$ cat src/rtl/decode_issue_queue.sv
// decode_issue_queue: in-order issue buffer between rename/decode and execute, with wakeup and squash.
// Ports:
//   clk, rst                  clock, synchronous active-high reset
//   enq_val/enq_rdy           enqueue handshake; enq_payload, enq_seq_num, enq_psrc, enq_pend fields
//   deq_val/deq_rdy           issue handshake; deq_payload, deq_seq_num, deq_psrc show the head entry
//   cmp_val, cmp_preg         completion broadcast clearing matching pending sources
//   sq_val, sq_seq_num        squash of every entry younger than sq_seq_num
//   count                     number of occupied entries
// psrc buses pack source 1 in the upper half and source 0 in the lower half.
// Define ISSUE_BYPASS_EN to let the head issue in the same cycle its last operand completes.
module decode_issue_queue #(
    parameter int p_depth          = 4,
    parameter int p_uop_bits       = 32,
    parameter int p_seq_num_bits   = 8,
    parameter int p_phys_addr_bits = 6
) (
    input  logic                            clk,
    input  logic                            rst,
    input  logic                            enq_val,
    output logic                            enq_rdy,
    input  logic [p_uop_bits-1:0]           enq_payload,
    input  logic [p_seq_num_bits-1:0]       enq_seq_num,
    input  logic [2*p_phys_addr_bits-1:0]   enq_psrc,
    input  logic [1:0]                      enq_pend,
    output logic                            deq_val,
    input  logic                            deq_rdy,
    output logic [p_uop_bits-1:0]           deq_payload,
    output logic [p_seq_num_bits-1:0]       deq_seq_num,
    output logic [2*p_phys_addr_bits-1:0]   deq_psrc,
    input  logic                            cmp_val,
    input  logic [p_phys_addr_bits-1:0]     cmp_preg,
    input  logic                            sq_val,
    input  logic [p_seq_num_bits-1:0]       sq_seq_num,
    output logic [$clog2(p_depth):0]        count
);
    localparam int AW = $clog2(p_depth);
    localparam int PW = AW + 1;
    localparam int RW = p_phys_addr_bits;

    logic [p_uop_bits-1:0]     payload_q [p_depth];
    logic [p_seq_num_bits-1:0] seq_q     [p_depth];
    logic [2*RW-1:0]           psrc_q    [p_depth];
    logic [1:0]                pend_q    [p_depth];
    logic [p_depth-1:0]        valid_q, kill;
    logic [PW-1:0]             head_q, tail_q, n_kill, tail_sq;
    logic [AW-1:0]             head_idx, tail_idx;
    logic                      full, empty, head_killed, enq_do, deq_fire;
    logic [1:0]                head_pend;

    function automatic logic younger(input logic [p_seq_num_bits-1:0] e, input logic [p_seq_num_bits-1:0] s);
        logic [p_seq_num_bits-1:0] d;
        d = e - s;
        return d != '0 && !d[p_seq_num_bits-1];
    endfunction

    function automatic logic [1:0] woken(input logic [2*RW-1:0] psrc, input logic [1:0] pend,
                                         input logic cv, input logic [RW-1:0] cp);
        return pend & ~{cv && psrc[2*RW-1:RW] == cp, cv && psrc[RW-1:0] == cp};
    endfunction

    assign head_idx = head_q[AW-1:0];
    assign count    = tail_q - head_q;
    assign full     = head_idx == tail_q[AW-1:0] && head_q[AW] != tail_q[AW];
    assign empty    = head_q == tail_q;
    assign enq_rdy  = !full;

`ifdef ISSUE_BYPASS_EN
    assign head_pend = woken(psrc_q[head_idx], pend_q[head_idx], cmp_val, cmp_preg);
`else
    assign head_pend = pend_q[head_idx];
`endif

    // Younger entries always sit behind older ones, so the killed set is a suffix
    // and the surviving tail is simply the old tail minus the number killed.
    always_comb begin
        n_kill = '0;
        kill   = '0;
        for (int i = 0; i < p_depth; i++) begin
            kill[i] = sq_val && valid_q[i] && younger(seq_q[i], sq_seq_num);
            n_kill  = n_kill + PW'(kill[i]);
        end
    end

    assign head_killed = kill[head_idx];
    assign deq_val     = !empty && head_pend == 2'b00 && !head_killed;
    assign deq_fire    = deq_val && deq_rdy;
    assign enq_do      = enq_val && enq_rdy && !(sq_val && younger(enq_seq_num, sq_seq_num));
    assign tail_sq     = tail_q - n_kill;
    assign tail_idx    = tail_sq[AW-1:0];

    assign deq_payload = payload_q[head_idx];
    assign deq_seq_num = seq_q[head_idx];
    assign deq_psrc    = psrc_q[head_idx];

    always_ff @(posedge clk) begin
        if (rst) begin
            head_q  <= '0;
            tail_q  <= '0;
            valid_q <= '0;
        end else begin
            head_q <= head_q + PW'(deq_fire);
            tail_q <= tail_sq + PW'(enq_do);
            for (int i = 0; i < p_depth; i++) begin
                pend_q[i] <= woken(psrc_q[i], pend_q[i], cmp_val, cmp_preg);
                if (kill[i] || (deq_fire && head_idx == AW'(i))) valid_q[i] <= 1'b0;
            end
            if (enq_do) begin
                valid_q[tail_idx]   <= 1'b1;
                payload_q[tail_idx] <= enq_payload;
                seq_q[tail_idx]     <= enq_seq_num;
                psrc_q[tail_idx]    <= enq_psrc;
                pend_q[tail_idx]    <= woken(enq_psrc, enq_pend, cmp_val, cmp_preg);
            end
        end
    end
endmodule

$ cat config.mk
export PLATFORM = ihp-sg13g2
export DESIGN_NAME = decode_issue_queue
export DESIGN_NICKNAME = d
export VERILOG_FILES = /design/src/rtl/decode_issue_queue.sv
export SDC_FILE = /design/constraint.sdc
export NUM_CORES = 1
export LEC_CHECK = 0
export ABC_AREA = 0
export BUFFER_PORTS_ARGS = -buffer_cell sg13g2_buf_2
export CAP_MARGIN = 20
export CORE_MARGIN = 25
export CORE_UTILIZATION = 40
export CTS_CLUSTER_SIZE = 8
export DETAILED_ROUTE_END_ITERATION = 12
export PLACE_DENSITY = 0.56
export SLEW_MARGIN = 20
export SYNTH_ARGS = -nofsm -noshare
export SYNTH_HDL_FRONTEND = slang
export SYNTH_SLANG_ARGS = --single-unit
export TNS_END_PERCENT = 5
$ cat constraint.sdc
create_clock -name clk -period 3 [get_ports clk]
set_input_delay 0.15 -clock clk [delete_from_list [all_inputs] [get_ports clk]]
set_output_delay 0.15 -clock clk [all_outputs]
set_load 0.02 [all_outputs]
==> out/qor.yml, run 1 <==
outcome:
  status: "finished clean"
clock_tree:
  clk_latency_ns: 0.29
  root_buffer: "buf_8"
  cts_hold_buf: 0
  clkSinkCount: 226
  cts_max_level: 3
  clk_pin_slew_worst_paths_ns: 0.03
  cts_tree: "built"
  cts_buffers: 38
  clock_path_buffers: 3
synthesis:
  synthTopCellsByArea: "dfrbpq_1 48%, mux2_1 16%, mux4_1 8.5%"
  yosysTopAreaCellShare_pct: 47.7
  synthDistinctLibCells: 40
  synthFlopType: "dfrbpq_1"
  syn_area_per_cell_um2: 23.5
  syn_inst: 986
  synth-seq-area-share_pct: 47.7
  yosys_warnings: 1
  synth_top_cell_by_area: "dfrbpq_1"
  synth_area_um2: 23200
  ys_seq_elements: 226
worst_hold_path:
  min_path_type: "input port to flop"
  hold_start: "enq_payload[3]"
  holdPathEnd: "payload_q[2][3]"
  min_path_cells: 2
power_and_ir_drop:
  ir_drop_uv: 7630
  powerDensity_nw_per_um2: 497
  total_leakage_power_nw: 2070
critical_path:
  reg2reg_to: "psrc_q[0][1]"
  reg2reg_slack_ns: 0.23
  start_kind: "flop"
  reg2reg_depth: 15
  critPathRequiredTime_ns: 3.17
  r2r-start: "seq_q[1][0]"
  cp_max_fo: 8
  critPathKind: "flop to flop"
  arrival_ns: 2.94
  end_kind: "flop"
global_route:
  grt_max_degree: 9
  grt_pass1_wl_mm: 67.2
  grtUsageTotal_pct: 6.86
  grt-ovfl-total: 0
  grt_pass1_vias: 9014
  antenna_found_initial: 0
layout:
  n_antenna_cell: 0
  fin_area_um2: 26900
  fin_nets: 1473
  areaGrowthSynthToFinish_pct: 15.7
  layout-drive-gt1-share_pct: 17.1
die:
  die_h_um: 291
  top_level_ports: 131
  initial_core_util_pct: 40.6
  row_count: 63
  die_w_um: 291
  dieArea_um2: 84600
  taps: 0
  core_um2: 57200
placed_design:
  place.gp.congestion: 0.511
  dpl_worst_slack_ns: 0.133
  numPortBuffers: 130
  placed_cell_area_um2: 25100
  hpwlAfterDp_mm: 34.7
route:
  vias: 8262
  drt-initial-drc-count: 305
  first_pass_iters: 4
  drc_errors: 0
  wire_per_inst_um: 32.0
  ant_nets: 0
  drt_wl_total_mm: 44.8
  viasPerCell: 5.90
run:
  max-cap-violations: 0
sta:
  skew_ns: 0.00963
  report.final.slew_viol_count: 0
  layout_setup_ws_ns: 0.227
  drv_fanout: 0
  setup_viol: 0
  fmax_mhz: 361
  fin_crit_sh_pct: 92.4
  relSlewSlack_pct: 82.9
  hold_viol: 0
  worstMarginPinSlew_ns: 0.428
  finalCriticalPeriod_ns: 2.77
==> power breakdown <==
part	internal (W)	switching [W]
logic	0.00227	0.00172
clock network	0.00181	0.000932
registers	0.00595	0.000642
==> cell type report <==
cell class / count / area [µm²]
Inverter: 18 / 116
Multi-Input combinational cell: 661 / 10300
Tie cell: 226 / 1640
Fill cell: 3218 / 30300
Timing Repair Buffer: 228 / 2040
Clock buffer: 42 / 1710
Sequential cell: 226 / 11100
==> what timing repair did <==
action                     CTS  global route
resized for setup            0             4
setup endpoints to repair    0           179
hold endpoints to repair     0             0
setup buffers                0             3
==> kinds of logic after synthesis <==
family / Yosys count / synth area share (%)
AOI/OAI and AO/OA: 79 / 3.65
xor gates and xnor gates: 94 / 5.88
buffers and inverters: 98 / 8.07
DFF: 226 / 47.7
muxes: 267 / 25.4
other: 1 / 0.0313
and+or+nand+nor: 221 / 9.25
==> how the worst max path moves through the flow <==
stage / start / endpoint / slack (ns) / cells after the start
2_1_floorplan: seq_q[0][4] / seq_q[1][1] / 0.69 / 17
3_3_place_gp: sq_seq_num[5] / psrc_q[0][1] / 0.16 / 17
3_5_place_dp: sq_seq_num[4] / psrc_q[0][1] / 0.13 / 17
4_1_cts: seq_q[1][0] / psrc_q[0][1] / 0.12 / 15
5_1_grt: seq_q[1][0] / psrc_q[0][1] / -0.006 / 15
6_report: seq_q[1][0] / psrc_q[0][1] / 0.23 / 15
==> worst max-delay path, cell delays in order, from the launching register on <==
cell and delay (ns):
dfrbpq_1 0.21, nand2b_1 0.12, a221oi_1 0.19, nor4_1 0.10, nor4_2 0.19, mux2_2 0.27
xnor2_1 0.13, xnor2_1 0.25, buf_1 0.14, nand4_1 0.19, nor3_2 0.17, nor3_2 0.07
nor2_2 0.11, buf_8 0.12, buf_2 0.18, mux2_1 0.20
==> synth_stat cells, drive strengths merged, types with 9 or more instances <==
| cell | number |
|---|---|
| nor2 | 28 |
| and2 | 11 |
| a221oi | 10 |
| nand2b | 25 |
| a21o | 9 |
| mux4 | 52 |
| xor2 | 46 |
| inv | 18 |
| dfrbpq | 226 |
| nand2 | 22 |
| nor4 | 32 |
| a21oi | 20 |
| o21ai | 32 |
| nand4 | 22 |
| nor2b | 27 |
| nand3 | 16 |
| xnor2 | 48 |
| nor3 | 21 |
| mux2 | 215 |
| buf | 80 |
==> stage by stage <==
step	TNS, ns	instances	utilization [%]	power [W]	hold WS (ns)
final	0	1401	47.0	0.0133	0.0748
after global routing	-0.00693	1401	47.0	0.0140	0.0375
after CTS	0	1398	46.9	0.0134	0.0393
after detailed placement	0	1356	43.9	0.0107	0.285
after global placement	0	1356	43.9	0.0106	0.287
after floorplan	0	1211	-	0.00961	0.270
==> routing by layer <==
| layer | global-route usage, % | up-vias | wire, µm |
|---|---|---|---|
| Metal5 | 0 | - | 0 |
| Metal4 | 0 | 0 | 355 |
| Metal3 | 12.1 | 74 | 21900 |
| Metal2 | 15.6 | 3765 | 22600 |
| Metal1 | - | 4423 | - |
==> layout by cell type, fill, tap and decap left out, types with 22 or more instances in the layout <==
| cell type | count |
|---|---|
| mux4_1 | 52 |
| nand2b_1 | 25 |
| buf_1 | 69 |
| nor4_1 | 30 |
| buf_2 | 150 |
| buf_16 | 33 |
| xor2_1 | 46 |
| xnor2_1 | 48 |
| dfrbpq_1 | 226 |
| nor2b_1 | 27 |
| nor2_1 | 24 |
| nand2_1 | 22 |
| mux2_1 | 205 |
| nand4_1 | 22 |
| tiehi | 226 |
| o21ai_1 | 32 |
==> sequential cells by signal, indices dropped and copies added, names as in the netlist <==
register	cells
payload_q	128
psrc_q	48
seq_q	32
pend_q	8
valid_q	4
head_q	3
tail_q	3
Note: power is estimated with default switching activity, not from simulation.
==> run 2, diff against run 1 <==
CORE_ASPECT_RATIO = 1.75   (was not set)
==> run 2 against run 1 <==
Compared with the run above:
- setup slack worse by 0.034 ns
- routed wire length up 6.3%
- die area up 1.1%
- critical path type unchanged
- combinational power about the same
- sequential share of layout area down 0.27 points
- maximum frequency down 1.2%
- clock skew down 0.0027 ns
- flip-flop and latch count unchanged
- worst hold slack worse by 0.019 ns
==> out/qor.yml, run 2 (synthesized netlist as in run 1, its figures left out) <==
sta:
  drv_fanout: 0
  holdWs_ns: 0.0563
  report.final.slew_viol_count: 0
  setup_viol: 0
  tns_ns: 0
  skew_ns: 0.00696
  rsz0062_at_grt: "false"
  fmax_mhz: 356
  worstMarginPinSlew_ns: 0.461
  finalCriticalPeriod_ns: 2.81
  fin_crit_sh_pct: 93.5
  hold_viol: 0
  relSlewSlack_pct: 81.6
layout:
  largest_reg_flops: 128
  fin_nets: 1469
  multiInputGateArea_um2: 10300
  largest_register: "payload_q"
  fillers: 3255
  areaGrowthSynthToFinish_pct: 16.5
  final_cell_mix: "226 x dfrbpq_1, 226 x tiehi, 205 x mux2_1, 150 x buf_2, 63 x buf_1"
  layout-drive-gt1-share_pct: 17.5
  register_area_um2: 11100
  layout.cells.non_filler: 1397
  reg_top3: "payload_q x128, psrc_q x48, seq_q x32"
  n_antenna_cell: 0
  fin_area_um2: 27000
critical_path:
  arrival_ns: 2.95
  critPathKind: "flop to flop"
  start_kind: "flop"
  critPathRequiredTime_ns: 3.14
  end_kind: "flop"
  cp_max_fo: 8
placed_design:
  placed_cell_area_um2: 25100
  place.gp.congestion: 0.518
  numPortBuffers: 130
  hpwlAfterDp_mm: 37.5
  placed_cells: 1354
outcome:
  status: "finished clean"
clock_tree:
  clock_path_buffers: 3
  clkSinkCount: 226
  cts_buffers: 38
  cts_hold_buf: 0
  clk_latency_ns: 0.26
  clk_pin_slew_worst_paths_ns: 0.02
  root_buffer: "buf_16"
  cts_max_level: 3
  cts_tree: "built"
power_and_ir_drop:
  powerDensity_nw_per_um2: 504
  total_leakage_power_nw: 2040
  ir_drop_uv: 6800
route:
  drt-initial-drc-count: 447
  viasPerCell: 6.04
  wire_per_inst_um: 34.1
  vias: 8437
  drt_wl_total_mm: 47.7
  ant_nets: 0
  drc_errors: 0
  first_pass_iters: 4
die:
  dieArea_um2: 85600
  initial_core_util_pct: 40.8
  die_h_um: 369
  die_w_um: 232
  taps: 0
  row_count: 83
  core_um2: 56900
  top_level_ports: 131
run:
  max-cap-violations: 0
global_route:
  grt_max_degree: 9
  antenna_found_initial: 0
  grt_pass1_vias: 8998
  grtUsageTotal_pct: 7.34
  grt-ovfl-total: 0
  grt_pass1_wl_mm: 70.3
worst_hold_path:
  min_path_type: "input port to flop"
## run 2: changes by cell type in the layout (fill, tap and decap cells not counted)
cell,previous run,this run
buf_16,33,42
nor4_1,30,28
buf_4,4,9
buf_1,69,63
nor4_2,2,4
buf_8,14,2
## run 2: repair_timing
item	in CTS	in global routing
setup buffers	0	1
gates resized for setup	0	4
setup endpoints to repair	0	128
## run 2: metal layers
layer	routed length (µm)	vias to the layer above	GRT usage (%)
Metal1	-	4411	-
Metal2	26200	3870	19.1
Metal3	20100	156	10.9
Metal4	1440	0	0.276
Metal5	0	-	0
## run 2: critical path, cell delays in order, from the launching register on
cell      delay, ns
dfrbpq_1       0.26
nand2b_1       0.11
nand3_1        0.19
nor4_2         0.24
nor4_1         0.11
mux2_2         0.20
buf_1          0.17
a21o_1         0.14
nand4_1        0.13
nand4_1        0.08
buf_1          0.14
mux2_2         0.23
nor3_2         0.12
nor2_2         0.08
buf_2          0.15
buf_2          0.16
mux2_1         0.16
## run 2: worst paths after layout
path / depth (start not counted) / to / start / slack [ns]
max: 16 / payload_q[1][22] / seq_q[1][4] / 0.19
min reg2reg: 2 / pend_q[2][1] / pend_q[2][1] / 0.29
min: 2 / head_q[2] / rst / 0.06
max reg2reg: 16 / payload_q[1][22] / seq_q[1][4] / 0.19
## run 2: area by class of cell
cell class,instances,area share (%)
sequential,226,41.0
multi-input combinational,661,38.1
timing repair buffer,224,7.38
clock buffer,42,7.05
tie,226,6.07
inverter,18,0.430
## run 2: where the power goes
part | internal (W) | switching [W]
clock network | 0.00204 | 0.000950
logic | 0.00226 | 0.00176
registers | 0.00595 | 0.000657
## run 2: per-stage QoR
step           util, %  total power [W]  worst slack (ns)
6_report          47.5           0.0136             0.194
3_3_place_gp      44.0           0.0107            0.0710
5_1_grt           47.5           0.0143           0.00473
2_1_floorplan        -          0.00961             0.693
3_5_place_dp      44.0           0.0107            0.0843
4_1_cts           47.4           0.0137             0.123
